[src/rtl/fp16_cvt_scheduler.sv]
// fp16_cvt_scheduler
// Shares one combinational INT32->FP16 converter between N_REQ Sobol
// dimension generators. A round-robin arbiter grants one requester at a
// time into stage S1 (which drives the converter input from a register).
// Stage S2 captures the converter result together with the requester ID
// and presents it on a single backpressured output stream.
//
// Handshake semantics (both the request side and the output side):
//   A transfer happens on a rising clock edge where valid and ready are
//   both high. The producer may raise or drop valid at any cycle; a word
//   whose valid drops before it is granted is skipped. Ready is never
//   derived from the same port's valid except through arbitration, and
//   output data is held stable while out_valid is high and out_ready is low.

module fp16_cvt_scheduler #(
   parameter int N_REQ = 4,
   parameter int IDW   = $clog2(N_REQ)
) (
   input  logic                 clk,
   input  logic                 rst,
   input  logic                 en,
   input  logic [N_REQ-1:0]     req_valid,
   input  logic [32*N_REQ-1:0]  req_data,
   output logic [N_REQ-1:0]     req_ready,
   output logic [31:0]          cvt_int32,
   input  logic [15:0]          cvt_fp16,
   output logic                 out_valid,
   output logic [15:0]          out_fp16,
   output logic [IDW-1:0]       out_id,
   input  logic                 out_ready,
   output logic [15:0]          conv_cnt,
   output logic                 idle
);

   // Round-robin pointer: index searched first for the next grant.
   logic [IDW-1:0] ptr;

   // Stage S1 bookkeeping (cvt_int32 is the S1 data register).
   logic           s1_valid;
   logic [IDW-1:0] s1_id;

   // Pipeline flow control.
   logic s2_take;
   logic s1_adv;
   logic s1_take;
   logic grant_ok;

   // Arbiter results.
   logic           gnt_found;
   logic [IDW-1:0] gnt_idx;
   logic [IDW:0]   sum_c;
   logic           req_hs;

   // S2 can load whenever it is empty or its word leaves this cycle.
   always_comb begin
      s2_take  = !out_valid || out_ready;
      s1_adv   = s1_valid && s2_take;
      s1_take  = !s1_valid || s1_adv;
      grant_ok = en && s1_take && !rst;
   end

   // Round-robin search over req_valid starting at ptr, wrapping to 0.
   always_comb begin
      gnt_found = 1'b0;
      gnt_idx   = '0;
      sum_c     = '0;
      for (int off = 0; off < N_REQ; off++) begin
         sum_c = {1'b0, ptr} + (IDW+1)'(off);
         if (sum_c >= (IDW+1)'(N_REQ)) begin
            sum_c = sum_c - (IDW+1)'(N_REQ);
         end
         if (!gnt_found && req_valid[sum_c[IDW-1:0]]) begin
            gnt_found = 1'b1;
            gnt_idx   = sum_c[IDW-1:0];
         end
      end
   end

   // One-hot grant, only when S1 can take a word and granting is enabled.
   always_comb begin
      req_ready = '0;
      req_hs    = 1'b0;
      if (grant_ok && gnt_found) begin
         req_ready[gnt_idx] = 1'b1;
         req_hs             = 1'b1;
      end
   end

   // Pointer moves past the granted requester, only on a request handshake.
   always_ff @(posedge clk) begin
      if (rst) begin
         ptr <= '0;
      end else if (req_hs) begin
         if (gnt_idx == IDW'(N_REQ-1)) begin
            ptr <= '0;
         end else begin
            ptr <= gnt_idx + 1'b1;
         end
      end
   end

   // Stage S1: load the granted word; cvt_int32 holds when S1 empties so
   // the converter input does not toggle needlessly.
   always_ff @(posedge clk) begin
      if (rst) begin
         s1_valid  <= 1'b0;
         s1_id     <= '0;
         cvt_int32 <= '0;
      end else if (req_hs) begin
         s1_valid  <= 1'b1;
         s1_id     <= gnt_idx;
         cvt_int32 <= req_data[int'(gnt_idx)*32 +: 32];
      end else if (s1_adv) begin
         s1_valid  <= 1'b0;
      end
   end

   // Stage S2: capture converter result and ID; hold under backpressure.
   always_ff @(posedge clk) begin
      if (rst) begin
         out_valid <= 1'b0;
         out_fp16  <= '0;
         out_id    <= '0;
      end else if (s1_adv) begin
         out_valid <= 1'b1;
         out_fp16  <= cvt_fp16;
         out_id    <= s1_id;
      end else if (s2_take) begin
         out_valid <= 1'b0;
      end
   end

   // Count completed output handshakes, wrapping at 16 bits.
   always_ff @(posedge clk) begin
      if (rst) begin
         conv_cnt <= '0;
      end else if (out_valid && out_ready) begin
         conv_cnt <= conv_cnt + 16'd1;
      end
   end

   // Idle is a pure function of the stage valid registers.
   always_comb begin
      idle = !s1_valid && !out_valid;
   end

endmodule

[config.mk]
export PLATFORM = ihp-sg13g2
export DESIGN_NAME = fp16_cvt_scheduler
export DESIGN_NICKNAME = d
export VERILOG_FILES = /design/src/rtl/fp16_cvt_scheduler.sv
export SDC_FILE = /design/constraint.sdc
export NUM_CORES = 1
export LEC_CHECK = 0
export BUFFER_PORTS_ARGS = -buffer_cell sg13g2_buf_2
export CAP_MARGIN = 10
export CORE_UTILIZATION = 53
export CTS_BUF_LIST = sg13g2_buf_4 sg13g2_buf_8
export DETAILED_ROUTE_END_ITERATION = 10
export PLACE_DENSITY = 0.9
export SYNTH_ARGS = -nofsm -noshare
export SYNTH_HDL_FRONTEND = slang
export SYNTH_SLANG_ARGS = --single-unit
[constraint.sdc]
create_clock -name clk -period 3 [get_ports clk]
set_input_delay 0.15 -clock clk [delete_from_list [all_inputs] [get_ports clk]]
set_output_delay 0.15 -clock clk [all_outputs]
set_load 0.02 [all_outputs]
[ihp-sg13g2_excerpts/config.mk]
# Excerpt of ihp-sg13g2/config.mk
# A value set with ?= is a default, which the design's own settings replace.
export DONT_USE_CELLS += \
sg13g2_lgcp_1 \
sg13g2_sighold \
sg13g2_slgcp_1 \
sg13g2_dfrbp_2
export IO_PLACER_V ?= Metal2
export IO_PLACER_H ?= Metal3
export MIN_ROUTING_LAYER    ?= Metal2
export MAX_ROUTING_LAYER    ?= Metal5
[ihp-sg13g2_excerpts/tech.lef]
# Excerpt of ihp-sg13g2/lef/sg13g2_tech.lef
LAYER Metal1
  TYPE ROUTING ;
  DIRECTION HORIZONTAL ;
  PITCH 0.42 ;
  WIDTH 0.16 ;
END Metal1
LAYER Metal2
  TYPE ROUTING ;
  DIRECTION VERTICAL ;
  PITCH 0.48 ;
  WIDTH 0.20 ;
END Metal2
LAYER Metal3
  TYPE ROUTING ;
  DIRECTION HORIZONTAL ;
  PITCH 0.42 ;
  WIDTH 0.20 ;
END Metal3
LAYER Metal4
  TYPE ROUTING ;
  DIRECTION VERTICAL ;
  PITCH 0.48 ;
  WIDTH 0.20 ;
END Metal4
LAYER Metal5
  TYPE ROUTING ;
  DIRECTION HORIZONTAL ;
  PITCH 0.42 ;
  WIDTH 0.20 ;
END Metal5
# Excerpt of ihp-sg13g2/lef/sg13g2_stdcell.lef
SITE CoreSite
  CLASS CORE ;
  SIZE 0.48 BY 3.78 ;
END CoreSite
[ihp-sg13g2_excerpts/setRC.tcl]
# Excerpt of ihp-sg13g2/setRC.tcl
# kohm/um and pF/um, for estimates until the routed wires are extracted.
set_layer_rc -layer Metal2 -resistance 2.53519E-03 -capacitance 1.69121E-04
set_layer_rc -layer Metal3 -resistance 1.54329E-03 -capacitance 1.82832E-04
set_layer_rc -layer Metal4 -resistance 6.31424E-04 -capacitance 1.66454E-04
set_layer_rc -layer Metal5 -resistance 6.84051E-04 -capacitance 8.57431E-05
set_wire_rc -signal -resistance 2.07259E-03 -capacitance 1.73072E-04
set_wire_rc -clock -resistance 2.48603E-03 -capacitance 1.44812E-04
[ihp-sg13g2_excerpts/cells.lib]
/* An excerpt, not the whole library; the values are those that the flow read. It holds, for a
   selection of cell families, the type with the most instances after synthesis of run 1. Some cells
   of the worst setup path after layout of run 1 are included. Some of that path's arcs have their
   delay table, with only the index points near the path's slews and loads. Where several tables fit
   an arc's edges, the slowest sets its delay; tables that set no delay on this path are left out.
   Other cells, attributes and tables are omitted. */
/* ihp-sg13g2/lib/sg13g2_stdcell_typ_1p20V_25C.lib */
library (sg13g2_stdcell_typ_1p20V_25C) {
  delay_model : table_lookup;
  capacitive_load_unit (1,pf);
  leakage_power_unit : "1pW";
  time_unit : "1ns";
  voltage_unit : "1V";
  nom_temperature : 25;
  nom_voltage : 1.2;
  operating_conditions (sg13g2_stdcell_typ_1p20V_25C) {
    process : 1;
    temperature : 25;
    voltage : 1.2;
  }
  lu_table_template (TIMING_DELAY_7x7ds1) {
    variable_1 : input_net_transition;
    variable_2 : total_output_net_capacitance;
  }
  cell (sg13g2_a22oi_1) {
    area : 10.8486;
    pin (Y) {
      direction : "output";
      function : "!((A1*A2)+(B1*B2))";
      timing () {
        related_pin : "B2";
        timing_sense : negative_unate;
        timing_type : combinational;
        when : "(A1 * !A2)";
        cell_rise (TIMING_DELAY_7x7ds1) {
          index_1 ("0.0186, 0.0966");
          index_2 ("0.001, 0.0234");
          values ( \
            "0.0488768, 0.181292", \
            "0.0767183, 0.216653" \
          );
        }
      }
    }
    pin (A1) {
      direction : "input";
      capacitance : 0.00310361;
      rise_capacitance : 0.00308057;
      fall_capacitance : 0.00312665;
    }
    pin (A2) {
      direction : "input";
      capacitance : 0.00309569;
      rise_capacitance : 0.00314706;
      fall_capacitance : 0.00304433;
    }
    pin (B1) {
      direction : "input";
      capacitance : 0.00303787;
      rise_capacitance : 0.00317505;
      fall_capacitance : 0.0029007;
    }
    pin (B2) {
      direction : "input";
      capacitance : 0.00301539;
      rise_capacitance : 0.00307879;
      fall_capacitance : 0.002952;
    }
  }
  cell (sg13g2_buf_1) {
    area : 7.2576;
    pin (X) {
      direction : "output";
      function : "A";
      timing () {
        related_pin : "A";
        timing_sense : positive_unate;
        timing_type : combinational;
        cell_rise (TIMING_DELAY_7x7ds1) {
          index_1 ("0.0966, 0.174, 0.3294, 0.6408");
          index_2 ("0.039, 0.0648");
          values ( \
            "0.192875, 0.26469", \
            "0.214343, 0.286279", \
            "0.246186, 0.317797", \
            "0.292117, 0.363637" \
          );
        }
      }
    }
    pin (A) {
      direction : "input";
      capacitance : 0.00226339;
      rise_capacitance : 0.00229273;
      fall_capacitance : 0.00223405;
    }
  }
  cell (sg13g2_dfrbpq_1) {
    area : 48.9888;
    cell_leakage_power : 510.516;
    pin (Q) {
      direction : "output";
      function : "IQ";
      timing () {
        related_pin : "CLK";
        timing_sense : non_unate;
        timing_type : rising_edge;
        cell_fall (TIMING_DELAY_7x7ds1) {
          index_1 ("0.0186, 0.0966, 0.174");
          index_2 ("0.0234, 0.039");
          values ( \
            "0.209118, 0.243731", \
            "0.246853, 0.281603", \
            "0.272107, 0.306819" \
          );
        }
      }
    }
    pin (CLK) {
      direction : "input";
      capacitance : 0.00276968;
      rise_capacitance : 0.00296935;
      fall_capacitance : 0.00253673;
    }
    pin (D) {
      direction : "input";
      capacitance : 0.00141962;
      rise_capacitance : 0.00140953;
      fall_capacitance : 0.00142972;
    }
    pin (RESET_B) {
      direction : "input";
      capacitance : 0.00508666;
      rise_capacitance : 0.00509659;
      fall_capacitance : 0.00507838;
    }
    ff (IQ,IQN) {
      clear : "RESET_B'";
      clocked_on : "CLK";
      next_state : "D";
    }
  }
  cell (sg13g2_mux2_1) {
    area : 18.144;
    cell_leakage_power : 246.339;
    pin (X) {
      direction : "output";
      function : "(!S*A0)+(S*A1)";
    }
    pin (A0) {
      direction : "input";
      capacitance : 0.00278055;
      rise_capacitance : 0.00282301;
      fall_capacitance : 0.00273808;
    }
    pin (A1) {
      direction : "input";
      capacitance : 0.00288461;
      rise_capacitance : 0.0029269;
      fall_capacitance : 0.00284232;
    }
    pin (S) {
      direction : "input";
      capacitance : 0.00505031;
      rise_capacitance : 0.00509659;
      fall_capacitance : 0.00500403;
    }
  }
  cell (sg13g2_nand2_1) {
    area : 7.2576;
    cell_leakage_power : 81.2456;
    pin (Y) {
      direction : "output";
      function : "!(A*B)";
    }
    pin (A) {
      direction : "input";
      capacitance : 0.00288593;
      rise_capacitance : 0.00292764;
      fall_capacitance : 0.00284422;
    }
    pin (B) {
      direction : "input";
      capacitance : 0.00297812;
      rise_capacitance : 0.00309603;
      fall_capacitance : 0.0028602;
    }
  }
  cell (sg13g2_o21ai_1) {
    area : 9.072;
    pin (Y) {
      direction : "output";
      function : "!((A1+A2)*B1)";
      timing () {
        related_pin : "B1";
        timing_sense : negative_unate;
        timing_type : combinational;
        when : "(!A1 * A2)";
        cell_rise (TIMING_DELAY_7x7ds1) {
          index_1 ("0.0186, 0.0966");
          index_2 ("0.001, 0.0234");
          values ( \
            "0.0262113, 0.103863", \
            "0.049992, 0.147256" \
          );
        }
      }
    }
    pin (A1) {
      direction : "input";
      capacitance : 0.00337155;
      rise_capacitance : 0.00346418;
      fall_capacitance : 0.00327892;
    }
    pin (A2) {
      direction : "input";
      capacitance : 0.0033406;
      rise_capacitance : 0.00352754;
      fall_capacitance : 0.00315366;
    }
    pin (B1) {
      direction : "input";
      capacitance : 0.00320963;
      rise_capacitance : 0.00329962;
      fall_capacitance : 0.00311964;
    }
  }
}
==> Cells and area after synthesis of run 1, for the excerpt's cell types <==
{ "synth_cell_usage": {"columns": ["cell", "count", "area_um2"], "rows": [
  ["nand2_1", 78, 566.1],
  ["dfrbpq_1", 72, 3527.2],
  ["mux2_1", 64, 1161.2],
  ["a22oi_1", 33, 358.0],
  ["buf_1", 9, 65.3],
  ["o21ai_1", 3, 27.2],
  ["types not in the excerpt (30)", 158, 1651.1],
  ["all cells", 417, 7356.1]
]} }

==> Worst setup path after layout of run 1, arc by arc <==
Loads are pin plus wire capacitance. Wire resistance can move a delay away from a plain table lookup.
{ "layout_launch": {"path_type": "register -> register", "launch_clock_arrival_ns": 0.3257} }
{ "layout_arcs": {"columns": ["cell", "pins", "edge_in_out", "input_wire_delay_ns", "in_slew_ns", "fanout", "load_pF", "cell_delay_ns"], "rows": [
  ["dfrbpq_1", "CLK -> Q", "rise -> fall", 0.0000, 0.0311, 5, 0.0289, 0.2269],
  ["o21ai_1", "B1 -> Y", "fall -> rise", 0.0004, 0.0942, 1, 0.0070, 0.0753],
  ["a221oi_1", "C1 -> Y", "rise -> fall", 0.0001, 0.1037, 2, 0.0092, 0.0791],
  ["nor2_1", "B -> Y", "fall -> rise", 0.0000, 0.1017, 8, 0.0521, 0.3703],
  ["buf_1", "A -> X", "rise -> rise", 0.0014, 0.4350, 8, 0.0473, 0.2845],
  ["buf_1", "A -> X", "rise -> rise", 0.0003, 0.1984, 8, 0.0525, 0.2566],
  ["mux2_1", "S -> X", "rise -> fall", 0.0007, 0.2188, 1, 0.0084, 0.2238],
  ["a22oi_1", "B2 -> Y", "fall -> rise", 0.0001, 0.0488, 1, 0.0075, 0.0987],
  ["nand2_1", "B -> Y", "rise -> fall", 0.0001, 0.1108, 1, 0.0022, 0.0680]
]} }
{ "layout_path_end": {"arrival_ns": 2.0119, "t_required_ns": 3.2125, "slack_ns": 1.2006} }

==> results of run 1 <==
per-layer routing:
layer | global-route usage | vias to the layer above | routed length [µm]
Metal1 | - | 2078 | -
Metal2 | 0.281 | 1782 | 10000
Metal3 | 0.175 | 113 | 8420
Metal4 | 0.00430 | 0 | 640
Metal5 | 0 | - | 0
worst min-delay path, delay by kind of cell:
kind                   cells  cell delay [ns]
AO/OA/AOI/OAI              1             0.06
buffers and inverters      1             0.06
AND/OR/NAND/NOR            1             0.04
synth_stat cells, types with 5 or more instances:
cell type | n | area share
xor2_1 | 10 | 0.020
nand2b_1 | 33 | 0.041
a22oi_1 | 33 | 0.049
mux2_1 | 64 | 0.16
dfrbpq_1 | 72 | 0.48
buf_8 | 5 | 0.016
buf_2 | 8 | 0.0099
buf_4 | 8 | 0.016
a21oi_1 | 23 | 0.028
xnor2_1 | 7 | 0.014
nand2_1 | 78 | 0.077
nor2_1 | 20 | 0.020
inv_1 | 8 | 0.0059
buf_1 | 9 | 0.0089
area by class of cell:
cell class / count / area, µm²
inverter: 9 / 50.8
tie: 72 / 523
timing repair buffer: 272 / 2520
fill: 568 / 2830
clock buffer: 17 / 392
sequential: 72 / 3530
clock inverter: 8 / 43.5
multi-input combinational: 305 / 3400
layout by cell type, fill, tap and decap left out, drive strengths merged:
master	n
and3	1
dfrbpq	72
nand3b	1
xnor2	7
and4	2
nor2b	4
a221oi	1
nor4	1
and2	5
tiehi	72
nand2	79
buf	274
or4	1
nand3	4
nor2	23
a21o	1
nand4	3
nand2b	33
a21oi	23
xor2	10
or2	2
a22oi	33
inv	17
nor3	4
o21ai	3
dlygate4sd3	15
mux2	64
cells by family after synthesis:
logic type | after synthesis
flip-flops | 72
AO/OA/AOI/OAI | 61
buffers and inverters | 39
multiplexers | 64
XOR/XNOR | 17
AND/OR/NAND/NOR | 163
other | 1
sequential cells by signal, indices dropped and copies added (netlist names):
signal and flops:
s1_id 2, out_id 2, out_valid 1, cvt_int32 32
s1_valid 1, conv_cnt 16, ptr 2, out_fp16 16
stage by stage:
step | instance area [µm²] | cells | setup slack, ns | hold WS, ns | total power, W
after global placement | 9770 | 715 | 1.28 | 0.285 | 0.00178
after floorplan | 7870 | 488 | 1.79 | 0.256 | 0.00166
after global routing | 10500 | 755 | 1.03 | 0.000912 | 0.00256
after CTS | 10500 | 755 | 1.20 | 0.00864 | 0.00248
after detailed placement | 9770 | 715 | 1.13 | 0.287 | 0.00180
final | 10500 | 755 | 1.20 | 0.0177 | 0.00247
how the worst max path moves through the flow:
| stage | slack [ns] | endpoint | cells past startpoint | from |
|---|---|---|---|---|
| global placement | 1.28 | cvt_int32[29] | 9 | req_valid[0] |
| CTS | 1.20 | cvt_int32[29] | 8 | ptr[1] |
| floorplan | 1.79 | conv_cnt[10] | 8 | out_valid |
| finish | 1.20 | cvt_int32[29] | 8 | ptr[1] |
| global route | 1.03 | cvt_int32[29] | 8 | ptr[1] |
| detailed placement | 1.13 | cvt_int32[29] | 9 | req_valid[0] |
power breakdown:
part	internal (W)	switching (W)	total (W)
Clock	0.000409	0.000260	0.000669
Sequential	0.00138	0.0000250	0.00141
Combinational	0.000206	0.000191	0.000397
Total	0.00200	0.000476	0.00247
what timing repair did:
action / in CTS / in global routing
hold buffers: 15 / 0
resized for setup: 0 / 0
hold endpoints to repair: 15 / 0
==> impl_metrics.toml, run 1 <==
[status]
status = "finished with violations"
violations = "max-fanout violations"

[floorplan]
dieArea_mm2 = 0.0234
die_width_um = 153
start_util = 0.554
ios = 224
fp-row-count = 30
core_area_mm2 = 0.0133
die_height_um = 153
nWellTaps = 0

[cts]
numCtsBuffers = 17
clk_latency_ns = 0.33
cts_root_buffer = "buf_4"
cts_sinks = 72
cts_tree = "done"
cts_max_level = 4
cts.path.max_buffers = 2
clk_pin_slew_ns = 0.03
cts_setup_buffers = 0

[timing]
tightest_slew_ns = 0.435
fin_crit_sh = 0.600
fin_skew_ns = 0.00424
drv_fanout = 1
setup_tns_ns = 0
maxSlewViolCount = 0
min_period_ns = 1.80
rsz0062_at_grt = "false"
timing.slew.headroom = 0.826
hold_viol = 0
fmax_mhz = 556
setup_viol_count_final = 0

[route]
vias = 3973
wirelength_um = 19100
avgViaCountPerCell = 5.26
routedWlPerCell_um = 25.2
drt_iter0_drc = 248
ant_nets = 0
drc = 0
first_pass_iters = 4

[critical_path]
crit_path_frequent_cell = "buf_1"
worst-setup-path-type = "reg -> reg"
cpMaxStageDelayCell = "nor2_1"
start_kind = "register"
critPathRequiredTime_ns = 3.21
worst_setup_path_end_kind = "register"
crit_chain = "o21ai_1 -> a221oi_1 -> nor2_1 -> buf_1 -> buf_1 -> mux2_1 -> a22oi_1 -> nand2_1"
rrSetupSlack_ns = 1.20
cp.arrival_ns = 2.01
slowest_delay_ns = 0.37
timing.rr.end = "cvt_int32[29]"
rr_worst_depth = 8
r2r_start = "ptr[1]"
crit_family = "buffers and inverters"
critical_path_buf_inv_count = 2
crit_fanout = 8

[global_route]
antenna_found_initial = 0
grt_overflow = 0
grt_usage = 0.112
grt_pass1_vias = 4252
grt_max_degree = 17
grt_first_pass_wirelength_um = 29300

[yosys]
muxShareOfSynthArea = 0.158
synthSimpleGateAreaFrac = 0.186
synth_xor_area_frac = 0.0335
syn_avg_cell_area_um2 = 17.6
synth-seq-cells = 72
synth_comb_area_leader = "simple AND/OR/NAND/NOR gates"
synth_cells = 417
synth_cell_types = 36
synth_ff_type = "dfrbpq_1"
synth_compound_area_frac = 0.0844
ys_seq_area_frac = 0.479
synth_area_mm2 = 0.00736
synth-warning-count = 1

[min_path]
min_path_type = "in -> reg"
worstHoldStart = "cvt_fp16[2]"
whs_path_depth = 3
holdPathEnd = "out_fp16[2]"

[cells_and_area]
num_antenna_cells = 0
fin_util = 0.787
layout-drive-gt1-share = 0.334
area_growth_pct = 42.1
layout.nets = 901

[place]
dp_hpwl_um = 15600
globalplace.congestion = 0.620
port_buffers = 223

[job]
maxCapViolCount = 0

[power_and_ir_drop]
power_density_mw_per_mm2 = 237
irDropWorstVdd_mv = 10.4
p_leak_nw = 255
Note: power is estimated with default switching activity, not from simulation.
==> run 2: changes to the inputs <==
--- a/config.mk
+++ b/config.mk
@@ -5,12 +5,13 @@
 export SDC_FILE = /design/constraint.sdc
 export NUM_CORES = 1
 export LEC_CHECK = 0
+export ABC_AREA = 1
 export BUFFER_PORTS_ARGS = -buffer_cell sg13g2_buf_2
 export CAP_MARGIN = 10
-export CORE_UTILIZATION = 53
+export CORE_UTILIZATION = 45
 export CTS_BUF_LIST = sg13g2_buf_4 sg13g2_buf_8
 export DETAILED_ROUTE_END_ITERATION = 10
-export PLACE_DENSITY = 0.9
+export PLACE_DENSITY = 0.8
 export SYNTH_ARGS = -nofsm -noshare
 export SYNTH_HDL_FRONTEND = slang
 export SYNTH_SLANG_ARGS = --single-unit
==> constraint.sdc (replaced) <==
create_clock -name clk -period 1.65 [get_ports clk]
set_input_delay 0.0825 -clock clk [delete_from_list [all_inputs] [get_ports clk]]
set_output_delay 0.0825 -clock clk [all_outputs]
set_load 0.02 [all_outputs]
==> run 2 against run 1 <==
Effect of this change:
- the run ends with max-fanout violations, negative setup slack unresolved
- critical path depth rose by 10
- fmax fell by 2.8%
- first-iteration DRC count rose by 9.7%
- flip-flop and latch count stayed put
- synthesized cell count increased by 32%
- final area increased by 14%
- utilization is 7.0 points lower
- count of clock-buffer cells in the layout stayed put
- critical endpoint is now cvt_int32[27]
- hold slack gained 0.0068 ns
==> impl_metrics.toml, run 2 <==
[status]
status = "finished with violations"
violations = "max-fanout violations, negative setup slack"

[cells_and_area]
final_cell_mix = "buf_2 (247), nand3_1 (88), tiehi (72)"
layout_commonest_cell = "buf_2"
layout.nets = 1110
layout-drive-gt1-share = 0.366
num_antenna_cells = 0
largest_reg_flops = 32
reg_top3 = "cvt_int32 x32, conv_cnt x16, out_fp16 x16"
area_growth_pct = 56.9
top_register = "cvt_int32"
final_area_mm2 = 0.0119

[yosys]
synth-seq-cells = 72
synth_top_area_frac = 0.463
ys_top_cells_by_count = "nand3_1 (88), dfrbpq_1 (72), nand2_1 (65), nor2_1 (58), o21ai_1 (57)"
syn_avg_cell_area_um2 = 13.8
yosys.area.top_type = "dfrbpq_1"
synth-warning-count = 1
synth.most_common_cell = "nand3_1"
synth_area_mm2 = 0.00761
synth_cells = 551
synth_cell_types = 22
ys_seq_area_frac = 0.463
synthTopCellsByArea = "dfrbpq_1 (46%), nand3_1 (10%), o21ai_1 (6.8%)"
synth_ff_type = "dfrbpq_1"

[min_path]
whs_path_depth = 5
holdPathEnd = "cvt_int32[25]"
min_path_type = "in -> reg"
worstHoldStart = "req_data[121]"

[timing]
maxSlewViolCount = 0
fin_ws_ns = -0.201
timing.slew.headroom = 0.910
rsz0062_at_grt = "true"
fin_crit_sh = 1.12
fmax_mhz = 540
min_period_ns = 1.85
setup_viol_count_final = 38
fin_skew_ns = 0.00838
tightest_slew_ns = 0.225
drv_fanout = 1
hold_viol = 0

[critical_path]
timing.rr.end = "cvt_int32[27]"
start_kind = "register"
critPathRequiredTime_ns = 1.85
r2r_start = "ptr[0]"
cp.arrival_ns = 2.05
rr_worst_depth = 18
worst-setup-path-type = "reg -> reg"
crit_fanout = 8
worst_setup_path_end_kind = "register"
rrSetupSlack_ns = -0.20

[floorplan]
dieArea_mm2 = 0.0272
ios = 224
start_util = 0.457
die_height_um = 165
die_width_um = 165
nWellTaps = 0
fp-row-count = 34
core_area_mm2 = 0.0167

[cts]
cts_max_level = 4
clk_latency_ns = 0.33
numCtsBuffers = 17
cts_sinks = 72
cts.path.max_buffers = 2
clk_pin_slew_ns = 0.04
cts_tree = "done"
cts_root_buffer = "buf_4"

[route]
vias = 5092
drt_iter0_drc = 272
routedWlPerCell_um = 24.8
first_pass_iters = 4
wirelength_um = 23900
drc = 0
avgViaCountPerCell = 5.28
ant_nets = 0

[job]
maxCapViolCount = 0

[global_route]
grt_max_degree = 17
grt_pass1_vias = 5147
antenna_found_initial = 0
grt_usage = 0.115
grt_overflow = 0
grt_first_pass_wirelength_um = 34600

[place]
port_buffers = 223
dpl_cell_area_mm2 = 0.0104
globalplace.congestion = 0.637
dp_hpwl_um = 18400

[power_and_ir_drop]
power_density_mw_per_mm2 = 469
p_total_w = 0.00560
irDropWorstVdd_mv = 8.63
p_leak_nw = 385
## run 2: cell type report
cell class                      count  area (µm²)
Tie cell                           72         523
Clock buffer                       17         392
Sequential cell                    72        3530
Multi-Input combinational cell    401        3640
Inverter                           39         229
Fill cell                         811        4710
Timing Repair Buffer              355        3590
Clock inverter                      8        43.5
## run 2: worst max-delay path by stage
| stage | endpoint | start | depth (start not counted) |
|---|---|---|---|
| 2_1_floorplan | ptr[1] | ptr[0] | 13 |
| 3_3_place_gp | cvt_int32[3] | ptr[0] | 15 |
| 3_5_place_dp | cvt_int32[3] | ptr[0] | 15 |
| 4_1_cts | req_ready[1] | ptr[0] | 14 |
| 5_1_grt | cvt_int32[27] | ptr[0] | 18 |
| 6_report | cvt_int32[27] | ptr[0] | 18 |
## run 2: per-layer routing
metal	part of all wire	global-route usage	wire, µm	vias up
Metal1	-	-	-	2636
Metal2	0.51	0.280	12200	2292
Metal3	0.45	0.186	10700	164
Metal4	0.038	0.00406	916	0
Metal5	0	0	0	-
## run 2: cell families (layout without fill, tap and decap cells)
logic type             Yosys count  after routing  synth area share
flip-flops                      72             72             0.463
AO/OA/AOI/OAI                  117            117             0.144
XOR/XNOR                         1              1           0.00191
buffers and inverters           77            419            0.0760
AND/OR/NAND/NOR                283            283             0.313
other                            1             72          0.000953
## run 2: power by group
part | switching [W] | internal [W]
Clock | 0.000505 | 0.000745
Sequential | 0.0000458 | 0.00252
Combinational | 0.000922 | 0.000866
## run 2: worst max-delay path, stage by stage, from the launching register on
cell and delay [ns]:
dfrbpq_2 0.21, buf_1 0.08, o21ai_1 0.20, nand2_2 0.14
nand2_2 0.09, nor2_2 0.05, buf_2 0.08, nand2_2 0.03
nand2_2 0.05, nor2_2 0.09, inv_4 0.05, buf_4 0.08
nor2_2 0.11, buf_2 0.12, buf_8 0.09, nand2_1 0.06
nand3_1 0.06, nor2b_1 0.06, nor2_1 0.09
## run 2: timing repair
item | 4_1_cts | 5_1_grt
hold endpoints to repair | 23 | 0
hold buffers | 18 | 0
pin swaps | 12 | 14
setup buffers | 32 | 18
endpoints found under the setup margin | 37 | 42
resized for setup | 42 | 65
## run 2: stage by stage
stage               setup WS (ns)  utilization  TNS (ns)  cells  hold slack, ns
floorplan                   0.175            -         0    622           0.215
global placement         -0.00380        0.622  -0.00380    877           0.266
detailed placement         -0.123        0.622     -2.34    877           0.274
CTS                       -0.0447        0.694    -0.464    952         0.00860
global route               -0.319        0.717     -8.00    964         0.00853
finish                     -0.201        0.717     -3.97    964          0.0245
==> run 3: changes to the inputs <==
==> constraint.sdc (replaced) <==
create_clock -name clk -period 1.65 [get_ports clk]
set_input_delay 0.33 -clock clk [delete_from_list [all_inputs] [get_ports clk]]
set_output_delay 0.33 -clock clk [all_outputs]
set_load 0.02 [all_outputs]
==> run 3 against run 2 <==
Effect of this change:
- hold slack better by 0.16 ns
- fmax is 4.0% lower
- the flow still finishes with violations (max-fanout violations, negative setup slack)
- largest cell class unchanged
- register-to-register slack better by 0.09 ns
- largest power group unchanged
==> impl_metrics.toml, run 3 (same netlist as run 2, synthesis figures left out) <==
[status]
status = "finished with violations"
violations = "max-fanout violations, negative setup slack"

[min_path]
min_path_type = "in -> reg"

[critical_path]
slowest_delay_ns = 0.22
crit_family = "simple AND/OR/NAND/NOR gates"
cpMaxStageDelayCell = "dfrbpq_2"
crit_path_frequent_cell = "nand2_2"
crit_fanout = 5
critPathRequiredTime_ns = 1.32
worst_setup_path_end_kind = "output pin"
critical_path_buf_inv_count = 5
crit_chain = "buf_8 -> xnor2_1 -> buf_1 -> nand2_2 -> nand2_2 -> nor2_2 -> nand2_1 -> nand2_2 -> nor2_2 -> inv_4 -> buf_2 -> nor3_2 -> buf_2"
cp.arrival_ns = 1.60
start_kind = "register"
worst-setup-path-type = "reg -> out"

[route]
first_pass_iters = 4
wirelength_um = 22500
drt_iter0_drc = 268
ant_nets = 0
vias = 4859
drc = 0
avgViaCountPerCell = 5.22
routedWlPerCell_um = 24.1

[cells_and_area]
final_area_mm2 = 0.0115
top_register = "cvt_int32"
num_antenna_cells = 0
largest_reg_flops = 32
final_cell_mix = "buf_2 (239), nand3_1 (88), tiehi (72)"
layout-drive-gt1-share = 0.354
layout_commonest_cell = "buf_2"
area_growth_pct = 50.9
reg_top3 = "cvt_int32 x32, conv_cnt x16, out_fp16 x16"
layout.nets = 1077

[cts]
cts_root_buffer = "buf_4"
cts_sinks = 72
clk_latency_ns = 0.33
cts.path.max_buffers = 2
postCtsHoldBufs = 0
numCtsBuffers = 17
clk_pin_slew_ns = 0.03
cts_max_level = 4
cts_tree = "done"

[floorplan]
nWellTaps = 0
fp-row-count = 34
ios = 224
die_width_um = 165
die_height_um = 165
core_area_mm2 = 0.0167
dieArea_mm2 = 0.0272
start_util = 0.457

[timing]
drv_fanout = 1
rsz0062_at_grt = "true"
min_period_ns = 1.93
fmax_mhz = 519
hold_viol = 0
maxSlewViolCount = 0
fin_crit_sh = 1.17
fin_ws_ns = -0.279
timing.slew.headroom = 0.916
setup_viol_count_final = 36
tightest_slew_ns = 0.211
fin_skew_ns = 0.00770

[place]
globalplace.congestion = 0.646
preCtsSetupSlack_ns = -0.201
dp_hpwl_um = 18200
dpl_cell_area_mm2 = 0.0106
port_buffers = 223

[power_and_ir_drop]
irDropWorstVdd_mv = 8.90
power_density_mw_per_mm2 = 478
p_leak_nw = 399

[global_route]
grt_pass1_vias = 5017
grt_max_degree = 17
grt_overflow = 0
grt_usage = 0.110
antenna_found_initial = 0
grt_first_pass_wirelength_um = 33500

[job]
maxCapViolCount = 0
[run 3: cell count changes in the layout (fill, tap and decap cells not counted), sizes merged]
cell         change
dlygate4sd3     -18
buf             -15
[run 3: final timing paths]
path	cells past startpoint	start	to	slack [ns]
min reg2reg	2	out_id[0]	out_id[0]	0.29
max	13	ptr[0]	req_ready[0]	-0.28
min	2	rst	out_valid	0.19
max reg2reg	17	ptr[0]	cvt_int32[1]	-0.11
[run 3: repair_timing]
item / in CTS / in global routing
resized for setup: 55 / 13
pin swaps: 12 / 12
setup endpoints to repair: 36 / 40
setup buffers: 18 / 5
[run 3: through the flow]
| stage | power, W | util | setup TNS (ns) | hold WS (ns) | std cells |
|---|---|---|---|---|---|
| final | 0.00549 | 0.690 | -2.67 | 0.188 | 931 |
| after global routing | 0.00575 | 0.690 | -7.84 | 0.156 | 931 |
| after CTS | 0.00547 | 0.686 | -1.74 | 0.173 | 928 |
| after global placement | 0.00399 | 0.634 | -2.36 | 0.275 | 887 |
| after detailed placement | 0.00403 | 0.634 | -4.86 | 0.278 | 887 |
| after floorplan | 0.00340 | - | 0 | 0.285 | 622 |
[run 3: where the power goes]
part / switching (W) / internal (W)
registers: 0.0000446 / 0.00252
clock network: 0.000489 / 0.000744
logic: 0.000892 / 0.000804
total: 0.00143 / 0.00406
[run 3: layout make-up]
| cell class | instances | area, µm² |
|---|---|---|
| clock buffer | 17 | 392 |
| tie | 72 | 523 |
| fill | 869 | 5170 |
| timing repair buffer | 322 | 3180 |
| multi-input combinational | 401 | 3600 |
| inverter | 39 | 227 |
| sequential | 72 | 3530 |
| clock inverter | 8 | 43.5 |
[run 3: metal layers]
metal / part of all wire / GRT usage / vias up / wire [µm]
Metal5: 0.000089 / 0 / - / 2
Metal4: 0.040 / 0.00254 / 2 / 906
Metal3: 0.47 / 0.181 / 144 / 10500
Metal2: 0.49 / 0.265 / 2128 / 11100
Metal1: - / - / 2585 / -
